The PDK used here is IHP SG13G2 with a modified .lib file: the timing, capacitance and power values were changed, while the .lef, .gds and wire RC files are unchanged. All results below are for the modified .lib, and differ from what the original PDK gives.

`src/rtl/rgb_fade_sequencer.sv`:
```
// rgb_fade_sequencer
//   Runs the board RGB LED through a red -> green -> blue fade show. Each
//   colour ramps its brightness level up from 0 to MAX, holds at MAX for a
//   few ticks, then ramps back down to 0. One free-running PWM counter is
//   shared by all three LEDs; only the LED of the current colour can light.
//   Level and hold progress advance on prescaled ticks so the fade speed is
//   independent of the PWM frequency.
//
// Parameters
//   PWM_BITS    width of the PWM counter and brightness level
//   PRESCALE    clk cycles per tick (>= 1)
//   HOLD_TICKS  ticks spent at MAX before fading down (>= 1)
//
// Ports
//   clk     system clock, all state on posedge
//   rst     asynchronous active-low reset (0 = reset)
//   start   request a show, sampled only while idle
//   loop    restart at red after blue instead of going idle
//   stop    abort the show, has priority over start
//   busy    high while a show is running
//   done    one-cycle pulse when the blue fade-down completes
//   phase   0 idle, 1 fade up, 2 hold, 3 fade down
//   colour  0 red, 1 green, 2 blue (0 while idle)
//   led_r   registered PWM outputs, active-high
//   led_g
//   led_b

module rgb_fade_sequencer #(
    parameter int PWM_BITS   = 4,
    parameter int PRESCALE   = 4,
    parameter int HOLD_TICKS = 2
) (
    input  logic       clk,
    input  logic       rst,
    input  logic       start,
    input  logic       loop,
    input  logic       stop,
    output logic       busy,
    output logic       done,
    output logic [1:0] phase,
    output logic [1:0] colour,
    output logic       led_r,
    output logic       led_g,
    output logic       led_b
);

    // Counter widths are kept at least one bit so PRESCALE=1 / HOLD_TICKS=1 still elaborate.
    localparam int PS_W   = (PRESCALE   > 1) ? $clog2(PRESCALE)   : 1;
    localparam int HOLD_W = (HOLD_TICKS > 1) ? $clog2(HOLD_TICKS) : 1;

    localparam logic [PWM_BITS-1:0] LEVEL_MAX = {PWM_BITS{1'b1}};
    localparam logic [PWM_BITS-1:0] LEVEL_ONE = PWM_BITS'(1);
    localparam logic [PS_W-1:0]     PS_LAST   = PS_W'(PRESCALE - 1);
    localparam logic [PS_W-1:0]     PS_ONE    = PS_W'(1);
    localparam logic [HOLD_W-1:0]   HOLD_LAST = HOLD_W'(HOLD_TICKS - 1);
    localparam logic [HOLD_W-1:0]   HOLD_ONE  = HOLD_W'(1);

    typedef enum logic [1:0] {
        IDLE      = 2'd0,
        FADE_UP   = 2'd1,
        HOLD      = 2'd2,
        FADE_DOWN = 2'd3
    } state_t;

    state_t              state_q, state_d;
    logic [PWM_BITS-1:0] level_q, level_d;
    logic [1:0]          colour_q, colour_d;
    logic [HOLD_W-1:0]   hold_q, hold_d;
    logic                done_d;
    logic [PWM_BITS-1:0] pwm_cnt;
    logic [PS_W-1:0]     prescaler;
    logic                tick;

    assign busy   = (state_q != IDLE);
    assign phase  = state_q;
    assign colour = colour_q;
    assign tick   = busy && (prescaler == PS_LAST);

    // The PWM counter never stops, so the duty pattern is continuous across phases.
    always_ff @(posedge clk or negedge rst) begin
        if (!rst) begin
            pwm_cnt <= '0;
        end else begin
            pwm_cnt <= pwm_cnt + LEVEL_ONE;
        end
    end

    // The prescaler is deliberately not cleared between colours or phases so
    // ticks stay evenly spaced for the whole show; it only restarts from idle
    // or on an abort.
    always_ff @(posedge clk or negedge rst) begin
        if (!rst) begin
            prescaler <= '0;
        end else if (!busy || stop) begin
            prescaler <= '0;
        end else if (prescaler == PS_LAST) begin
            prescaler <= '0;
        end else begin
            prescaler <= prescaler + PS_ONE;
        end
    end

    always_ff @(posedge clk or negedge rst) begin
        if (!rst) begin
            state_q  <= IDLE;
            level_q  <= '0;
            colour_q <= 2'd0;
            hold_q   <= '0;
            done     <= 1'b0;
        end else begin
            state_q  <= state_d;
            level_q  <= level_d;
            colour_q <= colour_d;
            hold_q   <= hold_d;
            done     <= done_d;
        end
    end

    // Sequencing: everything except leaving idle happens only on a tick.
    // An abort overrides whatever the tick would have done, including the
    // final done pulse.
    always_comb begin
        state_d  = state_q;
        level_d  = level_q;
        colour_d = colour_q;
        hold_d   = hold_q;
        done_d   = 1'b0;

        case (state_q)
            IDLE: begin
                if (start && !stop) begin
                    state_d  = FADE_UP;
                    level_d  = '0;
                    colour_d = 2'd0;
                end
            end
            FADE_UP: begin
                if (tick) begin
                    if (level_q != LEVEL_MAX) begin
                        level_d = level_q + LEVEL_ONE;
                    end else begin
                        state_d = HOLD;
                        hold_d  = '0;
                    end
                end
            end
            HOLD: begin
                if (tick) begin
                    if (hold_q == HOLD_LAST) begin
                        state_d = FADE_DOWN;
                    end else begin
                        hold_d = hold_q + HOLD_ONE;
                    end
                end
            end
            FADE_DOWN: begin
                if (tick) begin
                    if (level_q != '0) begin
                        level_d = level_q - LEVEL_ONE;
                    end else if (colour_q != 2'd2) begin
                        colour_d = colour_q + 2'd1;
                        state_d  = FADE_UP;
                    end else begin
                        done_d   = 1'b1;
                        colour_d = 2'd0;
                        state_d  = loop ? FADE_UP : IDLE;
                    end
                end
            end
            default: begin
                state_d = IDLE;
            end
        endcase

        if (stop && (state_q != IDLE)) begin
            state_d  = IDLE;
            level_d  = '0;
            colour_d = 2'd0;
            hold_d   = '0;
            done_d   = 1'b0;
        end
    end

    // LEDs are registered from the current level and PWM count, so they lag
    // one cycle and go dark on the cycle after idle is entered.
    always_ff @(posedge clk or negedge rst) begin
        if (!rst) begin
            led_r <= 1'b0;
            led_g <= 1'b0;
            led_b <= 1'b0;
        end else begin
            led_r <= busy && (colour_q == 2'd0) && (pwm_cnt < level_q);
            led_g <= busy && (colour_q == 2'd1) && (pwm_cnt < level_q);
            led_b <= busy && (colour_q == 2'd2) && (pwm_cnt < level_q);
        end
    end

endmodule

```
`config.mk`:
```
export PLATFORM = ihp-sg13g2
export DESIGN_NAME = rgb_fade_sequencer
export DESIGN_NICKNAME = d
export VERILOG_FILES = /design/src/rtl/rgb_fade_sequencer.sv
export SDC_FILE = /design/constraint.sdc
export NUM_CORES = 1
export LEC_CHECK = 0
export ABC_CLOCK_PERIOD_IN_PS = 1400
export BUFFER_PORTS_ARGS = -buffer_cell sg13g2_buf_2
export CAP_MARGIN = 20
export CELL_PAD_IN_SITES_DETAIL_PLACEMENT = 0
export CELL_PAD_IN_SITES_GLOBAL_PLACEMENT = 1
export CORE_UTILIZATION = 40
export CTS_CLUSTER_DIAMETER = 40
export DETAILED_ROUTE_END_ITERATION = 6
export LIB_FILES = /design/modified/sg13g2_stdcell_typ_1p20V_25C.lib
export PLACE_DENSITY = 0.74
export SYNTH_ARGS = -nofsm -noshare
export SYNTH_HDL_FRONTEND = slang
export SYNTH_SLANG_ARGS = --single-unit
```
`constraint.sdc`:
```
create_clock -name clk -period 1.4 [get_ports clk]
set_input_delay 0.28 -clock clk [delete_from_list [all_inputs] [get_ports clk]]
set_output_delay 0.28 -clock clk [all_outputs]
set_load 0.05 [all_outputs]
```
`ihp-sg13g2_excerpts/config.mk`:
```
# From ihp-sg13g2/config.mk (excerpt)
# The design's config.mk overrides what is set with ?=.
export DONT_USE_CELLS += \
sg13g2_lgcp_1 \
sg13g2_sighold \
sg13g2_slgcp_1 \
sg13g2_dfrbp_2
export IO_PLACER_V ?= Metal2
export IO_PLACER_H ?= Metal3
export MIN_ROUTING_LAYER    ?= Metal2
export MAX_ROUTING_LAYER    ?= Metal5
```
`ihp-sg13g2_excerpts/tech.lef`:
```
# From ihp-sg13g2/lef/sg13g2_tech.lef (excerpt)
LAYER Metal2
  TYPE ROUTING ;
  DIRECTION VERTICAL ;
  PITCH 0.48 ;
  WIDTH 0.20 ;
END Metal2
LAYER Metal3
  TYPE ROUTING ;
  DIRECTION HORIZONTAL ;
  PITCH 0.42 ;
  WIDTH 0.20 ;
END Metal3
LAYER Metal4
  TYPE ROUTING ;
  DIRECTION VERTICAL ;
  PITCH 0.48 ;
  WIDTH 0.20 ;
END Metal4
LAYER Metal5
  TYPE ROUTING ;
  DIRECTION HORIZONTAL ;
  PITCH 0.42 ;
  WIDTH 0.20 ;
END Metal5
# From ihp-sg13g2/lef/sg13g2_stdcell.lef (excerpt)
SITE CoreSite
  CLASS CORE ;
  SIZE 0.48 BY 3.78 ;
END CoreSite
```
`ihp-sg13g2_excerpts/setRC.tcl`:
```
# From ihp-sg13g2/setRC.tcl (excerpt)
# kohm/um and pF/um, for estimates until the routed wires are extracted.
set_layer_rc -layer Metal2 -resistance 2.53519E-03 -capacitance 1.69121E-04
set_layer_rc -layer Metal3 -resistance 1.54329E-03 -capacitance 1.82832E-04
set_layer_rc -layer Metal4 -resistance 6.31424E-04 -capacitance 1.66454E-04
set_layer_rc -layer Metal5 -resistance 6.84051E-04 -capacitance 8.57431E-05
set_wire_rc -signal -resistance 2.07259E-03 -capacitance 1.73072E-04
set_wire_rc -clock -resistance 2.48603E-03 -capacitance 1.44812E-04
```
`ihp-sg13g2_excerpts/modified/cells.lib`:
```
/* Modified .lib (not the original IHP SG13G2 values) */
/* An excerpt, not the whole library; the values are the modified ones that the flow read. Cells:
   for some kinds of gate, the type with the most instances after synthesis of run 1. It also covers
   part of the worst setup path after synthesis of run 1. Delay tables are given for some arcs of
   that path, cut to the rows and columns near its slews and loads. The other tables are samples,
   cut to their first index points. Everything else is left out. */
/* /design/modified/sg13g2_stdcell_typ_1p20V_25C.lib (modified) */
library (sg13g2_stdcell_typ_1p20V_25C) {
  delay_model : table_lookup;
  capacitive_load_unit (1,pf);
  leakage_power_unit : "1pW";
  time_unit : "1ns";
  voltage_unit : "1V";
  input_threshold_pct_fall : 50;
  input_threshold_pct_rise : 50;
  nom_voltage : 1.2;
  output_threshold_pct_fall : 50;
  output_threshold_pct_rise : 50;
  slew_lower_threshold_pct_fall : 20;
  slew_lower_threshold_pct_rise : 20;
  slew_upper_threshold_pct_fall : 80;
  slew_upper_threshold_pct_rise : 80;
  power_lut_template (POWER_7x7ds1) {
    variable_1 : input_transition_time;
    variable_2 : total_output_net_capacitance;
  }
  lu_table_template (TIMING_DELAY_7x7ds1) {
    variable_1 : input_net_transition;
    variable_2 : total_output_net_capacitance;
  }
  power_lut_template (passive_POWER_7x1ds1) {
    variable_1 : input_transition_time;
  }
  cell (sg13g2_a21oi_1) {
    area : 9.072;
    cell_leakage_power : 42.3565;
    pin (Y) {
      direction : "output";
      function : "!((A1*A2)+B1)";
      timing () {
        related_pin : "A2";
        timing_sense : negative_unate;
        timing_type : combinational;
        cell_rise (TIMING_DELAY_7x7ds1) {
          index_1 ("0.0186, 0.0966");
          index_2 ("0.001, 0.0234");
          values ( \
            "0.0653851, 0.221877", \
            "0.0989182, 0.261368" \
          );
        }
      }
      internal_power () {
        related_pin : "B1";
        rise_power (POWER_7x7ds1) {
          index_1 ("0.0186, 0.0966");
          index_2 ("0.001, 0.0234, 0.039");
          values ( \
            "0.00231502, 0.00277691, 0.0027343", \
            "0.00225366, 0.00252001, 0.00256959" \
          );
        }
      }
    }
    pin (A1) {
      direction : "input";
      capacitance : 0.00310434;
    }
    pin (A2) {
      direction : "input";
      capacitance : 0.00314097;
    }
    pin (B1) {
      direction : "input";
      capacitance : 0.00296464;
    }
  }
  cell (sg13g2_and4_1) {
    area : 14.5152;
    cell_leakage_power : 59.2445;
    pin (X) {
      direction : "output";
      function : "(A*B*C*D)";
      timing () {
        related_pin : "A";
        timing_sense : positive_unate;
        timing_type : combinational;
        cell_rise (TIMING_DELAY_7x7ds1) {
          index_1 ("0.0186, 0.0966");
          index_2 ("0.001, 0.0234, 0.039");
          values ( \
            "0.137677, 0.237946, 0.293084", \
            "0.174071, 0.27517, 0.330209" \
          );
        }
      }
    }
    pin (A) {
      direction : "input";
      capacitance : 0.00348356;
    }
    pin (B) {
      direction : "input";
      capacitance : 0.00366881;
    }
    pin (C) {
      direction : "input";
      capacitance : 0.00366205;
    }
    pin (D) {
      direction : "input";
      capacitance : 0.00367375;
    }
  }
  cell (sg13g2_buf_1) {
    area : 7.2576;
    cell_leakage_power : 58.468;
    pin (X) {
      direction : "output";
      function : "A";
      timing () {
        related_pin : "A";
        timing_sense : positive_unate;
        timing_type : combinational;
        cell_rise (TIMING_DELAY_7x7ds1) {
          index_1 ("0.0186, 0.0966, 0.174");
          index_2 ("0.001, 0.0234");
          values ( \
            "0.0382697, 0.0887925", \
            "0.0638902, 0.114906", \
            "0.0799168, 0.1315" \
          );
        }
      }
    }
    pin (A) {
      direction : "input";
      capacitance : 0.00330455;
    }
  }
  cell (sg13g2_dfrbpq_1) {
    area : 48.9888;
    cell_leakage_power : 326.73;
    pin (Q) {
      direction : "output";
      function : "IQ";
      timing () {
        related_pin : "CLK";
        timing_sense : non_unate;
        timing_type : rising_edge;
        cell_rise (TIMING_DELAY_7x7ds1) {
          index_1 ("0.0186, 0.0966, 0.174");
          index_2 ("0.039, 0.0648, 0.108");
          values ( \
            "0.233087, 0.296333, 0.40153", \
            "0.266758, 0.329688, 0.434955", \
            "0.28923, 0.352151, 0.457385" \
          );
        }
      }
    }
    pin (CLK) {
      direction : "input";
      capacitance : 0.00362828;
      internal_power () {
        rise_power (passive_POWER_7x1ds1) {
          index_1 ("0.0186, 0.0966");
          values ( \
            "0.0175644, 0.0169502" \
          );
        }
      }
    }
    pin (D) {
      direction : "input";
      capacitance : 0.0018597;
    }
    pin (RESET_B) {
      direction : "input";
      capacitance : 0.00666352;
    }
    ff (IQ,IQN) {
      clear : "RESET_B'";
      clocked_on : "CLK";
      next_state : "D";
    }
  }
  cell (sg13g2_inv_1) {
    area : 5.4432;
    cell_leakage_power : 34.6518;
    pin (Y) {
      direction : "output";
      function : "!(A)";
      timing () {
        related_pin : "A";
        timing_sense : negative_unate;
        timing_type : combinational;
        cell_rise (TIMING_DELAY_7x7ds1) {
          index_1 ("0.0186, 0.0966");
          index_2 ("0.001, 0.0234, 0.039");
          values ( \
            "0.0183026, 0.0755582, 0.114042", \
            "0.0354517, 0.113367, 0.153384" \
          );
        }
      }
    }
    pin (A) {
      direction : "input";
      capacitance : 0.00398576;
    }
  }
  cell (sg13g2_mux2_1) {
    area : 18.144;
    cell_leakage_power : 179.827;
    pin (X) {
      direction : "output";
      function : "(!S*A0)+(S*A1)";
      timing () {
        related_pin : "A0";
        timing_sense : positive_unate;
        timing_type : combinational;
        cell_rise (TIMING_DELAY_7x7ds1) {
          index_1 ("0.0186, 0.0966");
          index_2 ("0.001, 0.0234, 0.039");
          values ( \
            "0.099536, 0.188509, 0.244435", \
            "0.144279, 0.233672, 0.289719" \
          );
        }
      }
    }
    pin (A0) {
      direction : "input";
      capacitance : 0.00380935;
    }
    pin (A1) {
      direction : "input";
      capacitance : 0.00395192;
    }
    pin (S) {
      direction : "input";
      capacitance : 0.00691892;
    }
  }
  cell (sg13g2_nand2_1) {
    area : 7.2576;
    cell_leakage_power : 48.7474;
    pin (Y) {
      direction : "output";
      function : "!(A*B)";
      timing () {
        related_pin : "A";
        timing_sense : negative_unate;
        timing_type : combinational;
        cell_fall (TIMING_DELAY_7x7ds1) {
          index_1 ("0.174, 0.3294");
          index_2 ("0.001, 0.0234");
          values ( \
            "0.0565645, 0.17303", \
            "0.0716672, 0.221153" \
          );
        }
      }
    }
    pin (A) {
      direction : "input";
      capacitance : 0.00378057;
    }
    pin (B) {
      direction : "input";
      capacitance : 0.00390134;
    }
  }
  cell (sg13g2_nor2_1) {
    area : 7.2576;
    cell_leakage_power : 35.6571;
    pin (Y) {
      direction : "output";
      function : "!(A+B)";
      timing () {
        related_pin : "A";
        timing_sense : negative_unate;
        timing_type : combinational;
        cell_rise (TIMING_DELAY_7x7ds1) {
          index_1 ("0.0186, 0.0966, 0.174");
          index_2 ("0.001, 0.0234");
          values ( \
            "0.0339778, 0.140063", \
            "0.0531446, 0.165272", \
            "0.0635591, 0.187269" \
          );
        }
      }
    }
    pin (A) {
      direction : "input";
      capacitance : 0.0031319;
    }
    pin (B) {
      direction : "input";
      capacitance : 0.00300663;
    }
  }
  cell (sg13g2_o21ai_1) {
    area : 9.072;
    cell_leakage_power : 79.7832;
    pin (Y) {
      direction : "output";
      function : "!((A1+A2)*B1)";
      timing () {
        related_pin : "A1";
        timing_sense : negative_unate;
        timing_type : combinational;
        cell_rise (TIMING_DELAY_7x7ds1) {
          index_1 ("0.0186, 0.0966");
          index_2 ("0.001, 0.0234");
          values ( \
            "0.0695152, 0.232572", \
            "0.0991622, 0.266273" \
          );
        }
      }
      internal_power () {
        related_pin : "B1";
        rise_power (POWER_7x7ds1) {
          index_1 ("0.0186, 0.0966");
          index_2 ("0.001, 0.0234");
          values ( \
            "0.00246838, 0.00321691", \
            "0.00224484, 0.0028729" \
          );
        }
      }
    }
    pin (A1) {
      direction : "input";
      capacitance : 0.00461902;
    }
    pin (A2) {
      direction : "input";
      capacitance : 0.00457662;
    }
    pin (B1) {
      direction : "input";
      capacitance : 0.00439719;
    }
  }
  cell (sg13g2_or4_1) {
    area : 14.5152;
    cell_leakage_power : 85.6352;
    pin (X) {
      direction : "output";
      function : "(A+B+C+D)";
      timing () {
        related_pin : "D";
        timing_sense : positive_unate;
        timing_type : combinational;
        cell_fall (TIMING_DELAY_7x7ds1) {
          index_1 ("0.0186, 0.0966, 0.174, 0.3294");
          index_2 ("0.001, 0.0234");
          values ( \
            "0.180118, 0.291122", \
            "0.213217, 0.324675", \
            "0.243901, 0.355869", \
            "0.292822, 0.406802" \
          );
        }
      }
    }
    pin (A) {
      direction : "input";
      capacitance : 0.00341596;
    }
    pin (B) {
      direction : "input";
      capacitance : 0.00329624;
    }
    pin (C) {
      direction : "input";
      capacitance : 0.00325299;
    }
    pin (D) {
      direction : "input";
      capacitance : 0.00314462;
    }
  }
  cell (sg13g2_xnor2_1) {
    area : 14.5152;
    cell_leakage_power : 91.5405;
    pin (Y) {
      direction : "output";
      function : "!(A^B)";
      timing () {
        related_pin : "A";
        timing_sense : non_unate;
        timing_type : combinational;
        cell_rise (TIMING_DELAY_7x7ds1) {
          index_1 ("0.0186, 0.0966, 0.174");
          index_2 ("0.001, 0.0234, 0.039");
          values ( \
            "0.0397092, 0.136083, 0.201733", \
            "0.0598146, 0.159566, 0.225482", \
            "0.0723045, 0.179848, 0.246333" \
          );
        }
      }
    }
    pin (A) {
      direction : "input";
      capacitance : 0.00758942;
    }
    pin (B) {
      direction : "input";
      capacitance : 0.00686922;
    }
  }
}
```
Results with the modified .lib:
Yosys cells after proc, flatten, opt, wreduce, memory -nomap -nowiden
Index checks and enable logic that the tools add are counted.
{ "totals": {"ramBits": 0, "reg_bits": 19, "latch_bits": 0, "romBits": 0, "out_inout_bits": 9, "n_memories": 0} }
{ "op_classes": {"n_reduce_logical": 23, "n_shift": 0, "eq_ne": 17, "n_mux": 37, "div": 0, "mul": 0, "add_sub_neg": 6, "order_cmp": 1, "bitwise_logic": 0} }
{ "ops": {"columns": ["cell", "n"], "rows": [
  ["2-bit 2-to-1 mux", 15],
  ["3-bit inequality test (second input constant)", 9],
  ["4-bit 2-to-1 mux", 6],
  ["1-bit 2-to-1 mux", 12],
  ["4-bit case mux with 3 select lines", 1],
  ["1-bit logical AND", 9],
  ["4-bit by 1-bit adder with 4-bit output (second input constant)", 2],
  ["2-bit == test (second input constant)", 4],
  ["2-bit case mux with 4 select lines", 1],
  ["4-bit AND reduction", 2],
  ["4-bit nonzero test", 2],
  ["7-bit AND reduction", 1],
  ["6-bit AND reduction", 1],
  ["3-bit nonzero test", 2],
  ["2-bit by 1-bit adder with 2-bit output (second input constant)", 2],
  ["2-bit by 1-bit == test with 1-bit output (second input constant)", 2],
  ["2-bit zero test", 2],
  ["4-bit < comparator", 1],
  ["4-bit inequality test (second input constant)", 1],
  ["2-bit case mux with 2 select lines", 1],
  ["4-bit by 1-bit subtractor with 4-bit output (second input constant)", 1],
  ["1-bit zero test", 2],
  ["2-bit inequality test (second input constant)", 1],
  ["1-bit case mux with 2 select lines", 1],
  ["other kinds (3)", 3]
]} }

Logic depth before layout (Yosys ltp)
Gate-level depths: netlist of run 1.
{ "logic_depth": {"word_depth": 6, "mapped_depth": 6} }

Least setup slack after synthesis of run 1
Ideal clock, no wire load.
{ "synth_timing": {"kind": "reg2reg", "start": "register state_q[1], in the netlist phase[1]", "end": "register level_q[3]", "path_stages_with_launch": 6, "t_arrival_ps": 1081, "slack_ps": 214, "period_less_slack_ps": 1186, "path_cell_list": "dfrbpq_1 -> nand2_1 -> or4_1 -> a21o_1 -> a21oi_1 -> a21o_1"} }
{ "synth_between": {"elab_chain_len": 4, "word_cells_on_any_way": 15, "cone_classes": "eq/ne: 7; mux: 2; reduce/logical: 6"} }
{ "synth_rtl": {"columns": ["item", "line_no", "rtl"], "rows": [
  ["start, declared", "65", "state_t state_q, state_d;"],
  ["start signal, assigned", "111", "state_q <= state_d;"],
  ["2-bit nonzero test", "74, 175", null],
  ["1-bit logical AND (on tied branches)", "175, 77", null],
  ["3-bit inequality test (no source line) / 4-bit nonzero test (equally long branches)", null, null],
  ["6-bit AND reduction (no source line)", null, null],
  ["end signal, assigned", "112", "level_q <= level_d;"],
  ["end, declared", "66", "logic [PWM_BITS-1:0] level_q, level_d;"]
]} }
Several ways; a longest one is shown, not always the timed one.
A chain may end at the register's enable or synchronous reset.

Worst setup path after layout of run 1
{ "layout_timing": {"start": "register level_q[1]", "end": "register level_q[2]"} }
{ "layout_between": {"elab_chain_len": 5, "word_cells_on_any_way": 13, "cone_classes": "add/sub: 2; eq/ne: 3; mux: 6; reduce/logical: 2"} }
{ "layout_rtl": {"columns": ["item", "line_no", "rtl"], "rows": [
  ["4-bit by 1-bit subtractor with 4-bit output / 4-bit by 1-bit adder with 4-bit output (equally long branches)", "159, 140", null],
  ["4-bit 2-to-1 mux (on tied branches)", "158, 139", null],
  ["4-bit 2-to-1 mux (on tied branches)", "157, 138", null],
  ["4-bit case mux with 3 select lines", "129", "case (state_q)"],
  ["4-bit 2-to-1 mux", "175", "if (stop && (state_q != IDLE)) begin"]
]} }
Several ways; a longest one is shown, not always the timed one. The select of a mux whose other input is x is not followed.

Cells and area after synthesis of run 1, for the excerpt's cell types
{ "synth_cell_usage": {"columns": ["cell_type", "n", "total_area_um2"], "rows": [
  ["dfrbpq_1", 19, 930.8],
  ["a21oi_1", 10, 90.7],
  ["o21ai_1", 10, 90.7],
  ["nor2_1", 9, 65.3],
  ["nand2_1", 7, 50.8],
  ["inv_1", 7, 38.1],
  ["or4_1", 3, 43.5],
  ["xnor2_1", 3, 43.5],
  ["buf_1", 3, 21.8],
  ["mux2_1", 2, 36.3],
  ["and4_1", 1, 14.5],
  ["other types (12)", 38, 400.9],
  ["total", 112, 1827.0]
]} }

Slew, load and delay along the worst setup path after synthesis of run 1
Ideal clock, no wire load.
{ "synth_launch": {"kind": "reg2reg", "launch_clk_at_ns": 0.0000} }
{ "synth_arcs": {"columns": ["cell_type", "arc", "edge_in_out", "in_slew_ns", "fanout", "load_cap_pF", "arc_delay_ns"], "rows": [
  ["dfrbpq_1", "CLK -> Q", "rise -> rise", 0.0000, 6, 0.0668, 0.2933],
  ["nand2_1", "A -> Y", "rise -> fall", 0.2438, 4, 0.0205, 0.1774],
  ["or4_1", "D -> X", "fall -> fall", 0.1403, 3, 0.0097, 0.2741],
  ["a21o_1", "A2 -> X", "fall -> fall", 0.0823, 1, 0.0031, 0.1573],
  ["a21oi_1", "A2 -> Y", "fall -> rise", 0.0339, 1, 0.0028, 0.0845],
  ["a21o_1", "B1 -> X", "rise -> rise", 0.0742, 1, 0.0018, 0.0949]
]} }
{ "synth_capture": {"t_arrival_ns": 1.0814, "required_time_ns": 1.2952, "slack_ns": 0.2139} }

Results with the modified .lib:
==> run_results.csv, run 1 <==
group,metric,value,unit
clock_tree,cts_setup_buffers,0,
clock_tree,htreeDepth,2,
power,power,0.00156,W
power,netSwitchingFraction,12.0,%
global_routing,grt_max_degree,9,
worst_setup_path,r2r_cells,5,
power,p_int,0.00137,W
timing,finalSetupViolations,0,
timing,min_period,1.26,ns
global_routing,grt_pass1_wl,5130,um
global_routing,grtUsageTotal,4.48,%
route,drt_iter0_markers,46,
worst_setup_path,crit_start,"level_q[1]",
route,num_vias,845,
worst_setup_path,r2r_end,"level_q[2]",
worst_setup_path,rr_startpoint,"level_q[1]",
power,leakage,59.3,nW
timing,final.setup.tns,0,ns
power,power_density,762,nW/um2
timing,period_share,90.2,%
timing,tightestPinTransition,0.260,ns
finish,drive_above_1_share,13.8,%
min_path,holdPathStages,1,
power,pwr-share-seq,76.6,%
floorplan,rows,17,
worst_setup_path,setup.worst_path.end,"level_q[2]",
floorplan,io_pins,14,
clock_tree,cts_tree,"done",
finish,design_area,2050,um2
timing,slew_headroom,89.6,%
logic_synthesis,synth_nets,117,
timing,drv_slew,0,
floorplan,start_util,42.3,%
min_path,hold_class,"reg -> reg",
logic_synthesis,synth_seq_cells,19,
timing,hold_violations,0,
clock_tree,clk_latency,0.16,ns
global_routing,antenna_found_initial,0,
route,wl_metal3,1290,um
worst_setup_path,reg2reg_setup_slack,0.14,ns
global_routing,grt_pass1_vias,864,
clock_tree,cts.sinks,19,
route,dr_wl_metal4,30,um
placement,port_buffers,13,
route,firstDrtPassIters,4,
route,highest_layer,"Metal4",
power,power_frac_comb,4.3,%
worst_setup_path,crit_path_end_kind,"flop",
timing,grt_setup_unrepaired,"no",
clock_tree,clk_pin_slew,0.05,ns
route,wl_per_cell,21.7,um
placement,pre_cts_ws,0.158,ns
finish,post-route-util,47.5,%
logic_synthesis,yosys_warnings,1,
clock_tree,cts_resized,0,
power,p_sw,0.000188,W
global_routing,grt_overflow,0,
route,ant_nets,0,
logic_synthesis,yosysSeqAreaShare,50.9,%
logic_synthesis,synth.distinct_cells,23,
floorplan,die_area,10500,um2
timing,layout_setup_ws,0.137,ns
placement,gp_congestion,0.455,
route,wirelength,2990,um
logic_synthesis,syn_area,1830,um2
finish,nets,144,
power,ir_worst_vdd,5.40,mV
timing,max_freq,792,MHz
finish,final_cell_mix,"buf_2 (19), dfrbpq_1 (19), a21oi_1 (10), o21ai_1 (10), buf_1 (10)",
route,viasPerCell,6.12,
floorplan,die_h,103,um
worst_setup_path,startpoint_type,"flop",
run,maxCapViolCount,0,
worst_setup_path,worst-path-max-fanout,6,
timing,fin_skew,0.00710,ns
status,outcome,"finished, final reports clean",
power,clock_power_share,19.1,%
placement,dpl.hpwl,2340,um
route,wl_metal2,1670,um
worst_setup_path,cp.arrival,1.31,ns
clock_tree,holdBufCountCts,0,
clock_tree,clockRootBuffer,"buf_2",
finish,antenna_cells,0,
placement,place_area,2000,um2
floorplan,num_tap_cells,0,
logic_synthesis,avgSynthCellArea,16.3,um2
logic_synthesis,synth_cells,112,
route,drc,0,
finish,syn2layout_area_growth,12.2,%
floorplan,die_w,103,um
floorplan,core_area,4320,um2
timing,drv_fanout,0,
clock_tree,cts_buffer_depth,2,
worst_setup_path,required,1.45,ns
worst_setup_path,path_class,"reg -> reg",
clock_tree,cts_made_buffers,5,
## cell families after synthesis
kind of cell | synth area share, %
AND/OR/NAND/NOR | 23.1
AO/OA/AOI/OAI | 16.7
flip-flops | 50.9
buffers and inverters | 3.28
XOR/XNOR | 3.97
multiplexers | 1.99
## synth_stat cells (all sizes together)
cell type / n / area (um2)
dfrbpq: 19 / 931
a21oi: 10 / 90.7
o21ai: 10 / 90.7
nor2: 9 / 65.3
a21o: 8 / 102
inv: 7 / 38.1
nand2: 7 / 50.8
nand2b: 6 / 54.4
nor3: 6 / 54.4
nand4: 4 / 43.5
buf: 3 / 21.8
nand3: 3 / 27.2
nor2b: 3 / 27.2
or4: 3 / 43.5
xnor2: 3 / 43.5
a22oi: 2 / 21.7
mux2: 2 / 36.3
xor2: 2 / 29.0
and2: 1 / 9.07
and3: 1 / 12.7
and4: 1 / 14.5
nor4: 1 / 10.9
or2: 1 / 9.07
## final cells by class
class / count / area [um2]
clock buffer: 6 / 54.4
fill: 278 / 2270
inverter: 7 / 38.1
multi-input combinational: 83 / 836
sequential: 19 / 931
timing repair buffer: 23 / 191
## registers in the layout, summed over array words and instances (netlist names)
name / flops
level_q: 4
pwm_cnt: 4
colour: 2
phase: 2
prescaler: 2
done: 1
hold_q: 1
led_b: 1
led_g: 1
led_r: 1
## worst min-delay path by stage
| stage | from | endpoint | slack [ns] |
|---|---|---|---|
| detailed placement | pwm_cnt[3] | pwm_cnt[3] | 0.26 |
| floorplan | pwm_cnt[3] | pwm_cnt[3] | 0.23 |
| CTS | stop | phase[0] | 0.26 |
| global route | stop | phase[0] | 0.24 |
| finish | pwm_cnt[3] | pwm_cnt[3] | 0.26 |
| global placement | pwm_cnt[2] | pwm_cnt[2] | 0.25 |
## through the flow
step | instances | hold slack, ns
4_1_cts | 138 | 0.256
3_5_place_dp | 132 | 0.256
5_1_grt | 138 | 0.244
6_report | 138 | 0.262
2_1_floorplan | 112 | 0.234
3_3_place_gp | 132 | 0.250
## per-layer routing
| layer | GRT usage (%) | vias up |
|---|---|---|
| Metal1 | - | 459 |
| Metal2 | 12.0 | 377 |
| Metal3 | 6.65 | 9 |
| Metal4 | 0 | 0 |
| Metal5 | 0 | - |
## worst max-delay path: stages, from the launching register on
cell	delay, ns
dfrbpq_1	0.20
or4_1	0.33
and4_1	0.17
nor4_1	0.10
a21o_1	0.18
a21o_1	0.17
## power by group through the flow
stage                     Sequential, W  Combinational, W  Clock, W
after floorplan                 0.00121         0.0000358         0
after global placement          0.00121         0.0000671         0
after detailed placement        0.00121         0.0000675         0
after CTS                       0.00120         0.0000677  0.000306
after global routing            0.00120         0.0000742  0.000327
final                           0.00120         0.0000676  0.000298
Power figures use the tool's default switching activity.
==> inputs of run 2 (changes only) <==
--- a/config.mk
+++ b/config.mk
@@ -6,7 +6,7 @@
 export NUM_CORES = 1
 export LEC_CHECK = 0
 export ABC_CLOCK_PERIOD_IN_PS = 1400
-export BUFFER_PORTS_ARGS = -buffer_cell sg13g2_buf_2
+export BUFFER_PORTS_ARGS = -buffer_cell sg13g2_buf_1
 export CAP_MARGIN = 20
 export CELL_PAD_IN_SITES_DETAIL_PLACEMENT = 0
 export CELL_PAD_IN_SITES_GLOBAL_PLACEMENT = 1
Results with the modified .lib:
==> run 2 against run 1 <==
Sequential cell count unchanged. Critical path type unchanged. Routed wire length down 2.6%. Critical path depth unchanged. Non-clock buffer count is 1 lower. Clock skew rose by 0.0039 ns.
==> run_results.csv, run 2 (synthesized netlist as in run 1, its figures left out) <==
group,metric,value,unit
timing,min_period,1.24,ns
clock_tree,cts.sinks,19,
timing,drv_fanout,0,
floorplan,die_h,103,um
timing,grt_setup_unrepaired,"no",
timing,hold_violations,0,
floorplan,die_area,10500,um2
worst_setup_path,required,1.46,ns
route,firstDrtPassIters,4,
timing,tightestPinTransition,0.270,ns
finish,top_regs,"level_q: 4 flops, pwm_cnt: 4 flops",
route,viasPerCell,6.18,
worst_setup_path,path_cells,"or4_1 -> and4_1 -> o21ai_1 -> a21oi_1 -> a21o_1",
floorplan,io_pins,14,
finish,final_cell_mix,"buf_1 (22), dfrbpq_1 (19), a21oi_1 (10), o21ai_1 (10), nor2_1 (9)",
finish,antenna_cells,0,
clock_tree,cts_setup_buffers,0,
global_routing,grt_overflow,0,
finish,nFillCells,264,
placement,dpl.hpwl,2250,um
global_routing,grt_max_degree,9,
status,outcome,"finished, final reports clean",
clock_tree,cts_tree,"done",
min_path,holdPathStages,1,
placement,port_buffers,13,
route,wirelength,2910,um
timing,layout_setup_ws,0.156,ns
finish,stdcell_count,137,
timing,final.setup.tns,0,ns
power,leakage,61.2,nW
worst_setup_path,r2r_cells,5,
floorplan,rows,17,
clock_tree,clockRootBuffer,"buf_2",
timing,max_freq,804,MHz
worst_setup_path,setup.worst_path.end,"level_q[1]",
timing,finalSetupViolations,0,
timing,drv_slew,0,
floorplan,start_util,42.3,%
timing,fin_skew,0.0110,ns
clock_tree,holdBufCountCts,0,
floorplan,die_w,103,um
route,drt_iter0_markers,49,
worst_setup_path,slowest_stage,"or4_1",
clock_tree,clk_pin_slew,0.05,ns
finish,layout_commonest_cell,"buf_1",
worst_setup_path,rr_startpoint,"level_q[3]",
worst_setup_path,path_class,"reg -> reg",
clock_tree,htreeDepth,2,
route,ant_nets,0,
worst_setup_path,crit_path_end_kind,"flop",
route,wl_per_cell,21.3,um
worst_setup_path,critPathMaxStageDelay,0.31,ns
worst_setup_path,r2r_end,"level_q[1]",
route,drc,0,
run,maxCapViolCount,0,
worst_setup_path,cp.arrival,1.30,ns
placement,gp_congestion,0.456,
placement,place_area,1970,um2
finish,drive_above_1_share,4.38,%
clock_tree,clk_latency,0.16,ns
clock_tree,cts_resized,0,
route,num_vias,846,
global_routing,grtUsageTotal,4.38,%
worst_setup_path,crit_start,"level_q[3]",
min_path,hold_class,"reg -> reg",
timing,period_share,88.9,%
worst_setup_path,reg2reg_setup_slack,0.16,ns
global_routing,antenna_found_initial,0,
worst_setup_path,startpoint_type,"flop",
clock_tree,cts_made_buffers,5,
floorplan,num_tap_cells,0,
floorplan,core_area,4320,um2
worst_setup_path,worst-path-max-fanout,7,
global_routing,grt_pass1_wl,5060,um
power,power_density,772,nW/um2
finish,syn2layout_area_growth,10.5,%
timing,slew_headroom,89.3,%
placement,place_inst,131,
placement,pre_cts_ws,0.179,ns
finish,design_area,2020,um2
finish,nets,143,
power,ir_worst_vdd,3.89,mV
clock_tree,cts_buffer_depth,2,
global_routing,grt_pass1_vias,829,
## run 2: changes by cell type in the layout (fill, tap and decap cells not counted), sizes merged
cell and change:
buf -1
## run 2: area by class of cell
| type | count | area (um2) | area share [%] |
|---|---|---|---|
| clock buffers | 6 | 54.4 | 2.70 |
| multi-input cells | 83 | 836 | 41.4 |
| flip-flops and latches | 19 | 931 | 46.1 |
| repair buffers | 22 | 160 | 7.91 |
| inverters | 7 | 38.1 | 1.89 |
## run 2: per-layer routing
metal   vias to the layer above  share of wire (%)  global-route usage, %  wire length [um]
Metal1                      462                  -                      -                 -
Metal2                      374                 55                   11.4              1610
Metal3                       10                 44                   6.75              1300
Metal4                        0               0.34                      0                10
Metal5                        -                  0                      0                 0
## run 2: how the worst min path moves through the flow
stage	start	to	slack, ns
2_1_floorplan	pwm_cnt[3]	pwm_cnt[3]	0.23
5_1_grt	pwm_cnt[2]	pwm_cnt[2]	0.27
3_5_place_dp	pwm_cnt[3]	pwm_cnt[3]	0.25
4_1_cts	pwm_cnt[2]	pwm_cnt[2]	0.27
3_3_place_gp	pwm_cnt[3]	pwm_cnt[3]	0.25
6_report	pwm_cnt[2]	pwm_cnt[2]	0.26
## run 2: report_power, final
| part | switching [W] | internal [W] | total, W |
|---|---|---|---|
| clock | 0.000140 | 0.000161 | 0.000301 |
| sequential | 0.0000105 | 0.00118 | 0.00119 |
| combinational | 0.0000392 | 0.0000248 | 0.0000640 |
| total | 0.000190 | 0.00137 | 0.00156 |
## run 2: stage by stage
stage          power (W)  hold slack, ns  util (%)
6_report         0.00156           0.261      46.8
3_3_place_gp     0.00128           0.250      45.5
5_1_grt          0.00160           0.273      46.8
2_1_floorplan    0.00125           0.234         -
4_1_cts          0.00157           0.267      46.8
3_5_place_dp     0.00128           0.249      45.5
## run 2: critical path, delay by kind of cell (launching register included)
kind             cells  cell delay [ns]
AND/OR/NAND/NOR      2             0.48
flip-flops           1             0.22
AO/OA/AOI/OAI        3             0.46
==> inputs of run 3 (changes only) <==
--- a/config.mk
+++ b/config.mk
@@ -10,11 +10,12 @@
 export CAP_MARGIN = 20
 export CELL_PAD_IN_SITES_DETAIL_PLACEMENT = 0
 export CELL_PAD_IN_SITES_GLOBAL_PLACEMENT = 1
-export CORE_UTILIZATION = 40
+export CORE_UTILIZATION = 45
 export CTS_CLUSTER_DIAMETER = 40
+export CTS_CLUSTER_SIZE = 8
 export DETAILED_ROUTE_END_ITERATION = 6
 export LIB_FILES = /design/modified/sg13g2_stdcell_typ_1p20V_25C.lib
-export PLACE_DENSITY = 0.74
+export PLACE_DENSITY = 0.82
 export SYNTH_ARGS = -nofsm -noshare
 export SYNTH_HDL_FRONTEND = slang
 export SYNTH_SLANG_ARGS = --single-unit
Results with the modified .lib:
==> run 3 against run 2 <==
Hold slack got worse by 0.0040 ns. Critical path depth unchanged. Sequential cell count unchanged. Clock skew decreased by 0.0026 ns. Total power decreased by 0.32%. Non-clock buffer count unchanged. Setup slack got worse by 0.060 ns. Global-route usage increased by 0.35 points. Routed wire length increased by 0.34%. Register-to-register slack got worse by 0.06 ns. Via count decreased by 0.35%. Sequential power about the same. Largest power group unchanged.
==> run_results.csv, run 3 (synthesized netlist as in run 1, its figures left out) <==
group,metric,value,unit
route,viasPerCell,6.15,
finish,stdcell_count,137,
finish,layout_commonest_cell,"buf_1",
clock_tree,cts.sinks,19,
clock_tree,cts_made_buffers,5,
global_routing,grtUsagemetal4,0,%
min_path,hold_class,"reg -> reg",
finish,final_cell_mix,"buf_1 (22), dfrbpq_1 (19), a21oi_1 (10), o21ai_1 (10), nor2_1 (9)",
floorplan,io_pins,14,
floorplan,die_w,98.7,um
clock_tree,clockRootBuffer,"buf_2",
route,drt_iter0_markers,48,
timing,fin_skew,0.00842,ns
floorplan,start_util,47.7,%
timing,drv_fanout,0,
finish,syn2layout_area_growth,10.5,%
timing,hold_violations,0,
timing,drv_slew,0,
floorplan,die_h,98.7,um
clock_tree,holdBufCountCts,0,
floorplan,core_area,3830,um2
global_routing,grt_pass1_wl,4890,um
global_routing,grtUsageTotal,4.73,%
worst_setup_path,startpoint_type,"flop",
power,ir_worst_vdd,11.6,mV
finish,nFillCells,228,
floorplan,die_area,9750,um2
timing,hold_ws,0.257,ns
clock_tree,clk_pin_slew,0.06,ns
placement,place_inst,131,
placement,dpl.hpwl,2350,um
timing,finalSetupViolations,0,
status,outcome,"finished, final reports clean",
timing,min_period,1.30,ns
timing,slew_headroom,88.4,%
global_routing,grt_pass1_vias,835,
worst_setup_path,worst-path-max-fanout,7,
clock_tree,cts_buffer_depth,2,
finish,top_regs,"level_q: 4 flops, pwm_cnt: 4 flops",
power,power,0.00155,W
finish,drive_above_1_share,4.38,%
global_routing,antenna_found_initial,0,
timing,final.setup.tns,0,ns
route,ant_nets,0,
run,maxCapViolCount,0,
clock_tree,htreeDepth,2,
route,wl_per_cell,21.3,um
worst_setup_path,cp.arrival,1.35,ns
timing,max_freq,767,MHz
route,num_vias,843,
global_routing,grt_max_degree,9,
route,drc,0,
clock_tree,cts_tree,"done",
timing,period_share,93.2,%
power,power_density,770,nW/um2
worst_setup_path,required,1.45,ns
global_routing,grt_overflow,0,
placement,gp_congestion,0.472,
global_routing,use_metal3,7.01,%
power,leakage,49.0,nW
clock_tree,cts_resized,0,
clock_tree,clk_latency,0.16,ns
floorplan,rows,16,
placement,port_buffers,13,
finish,nets,143,
worst_setup_path,crit_path_end_kind,"flop",
timing,tightestPinTransition,0.291,ns
global_routing,grt.busiest_layer,"Metal2",
floorplan,num_tap_cells,0,
clock_tree,cts_setup_buffers,0,
worst_setup_path,path_class,"reg -> reg",
finish,antenna_cells,0,
route,firstDrtPassIters,4,
global_routing,metal2_usage,12.6,%
route,wirelength,2920,um
timing,grt_setup_unrepaired,"no",
## run 3: per-stage QoR
stage / utilization (%) / setup slack (ns) / area (um2)
after floorplan: - / 0.214 / 1830
after global placement: 51.3 / 0.227 / 1970
after detailed placement: 51.3 / 0.131 / 1970
after CTS: 52.7 / 0.101 / 2020
after global routing: 52.7 / 0.0108 / 2020
final: 52.7 / 0.0956 / 2020
## run 3: cell type report
| class | count | area [um2] | share of cell area (%) |
|---|---|---|---|
| Sequential cell | 19 | 931 | 46.1 |
| Clock buffer | 6 | 54.4 | 2.70 |
| Timing Repair Buffer | 22 | 160 | 7.91 |
| Inverter | 7 | 38.1 | 1.89 |
| Multi-Input combinational cell | 83 | 836 | 41.4 |
## run 3: layer usage
layer	wire (um)	share of wire (%)
Metal5	0	0
Metal3	1260	43
Metal2	1610	55
Metal4	58	2.0
## run 3: worst max-delay path, cell delays in order, from the launching register on
cell      delay, ns
dfrbpq_1       0.23
or4_1          0.34
and4_1         0.17
nor4_1         0.11
a21o_1         0.19
a21o_1         0.17
## run 3: worst paths after layout
path                            startpoint          to  slack (ns)  cells after the start
worst max-delay path            level_q[1]  level_q[2]         0.1                      5
worst min-delay path            pwm_cnt[3]  pwm_cnt[3]        0.26                      1
worst max register to register  level_q[1]  level_q[2]         0.1                      5
worst min register to register  pwm_cnt[3]  pwm_cnt[3]        0.26                      1
max in group asynchronous              rst       led_b        0.80                      2
min in group asynchronous              rst      hold_q        0.34                      1
## run 3: power by group
part | total [W] | internal, W | switching, W
clock network | 0.000294 | 0.000160 | 0.000133
registers | 0.00120 | 0.00118 | 0.0000110
logic | 0.0000648 | 0.0000248 | 0.0000399
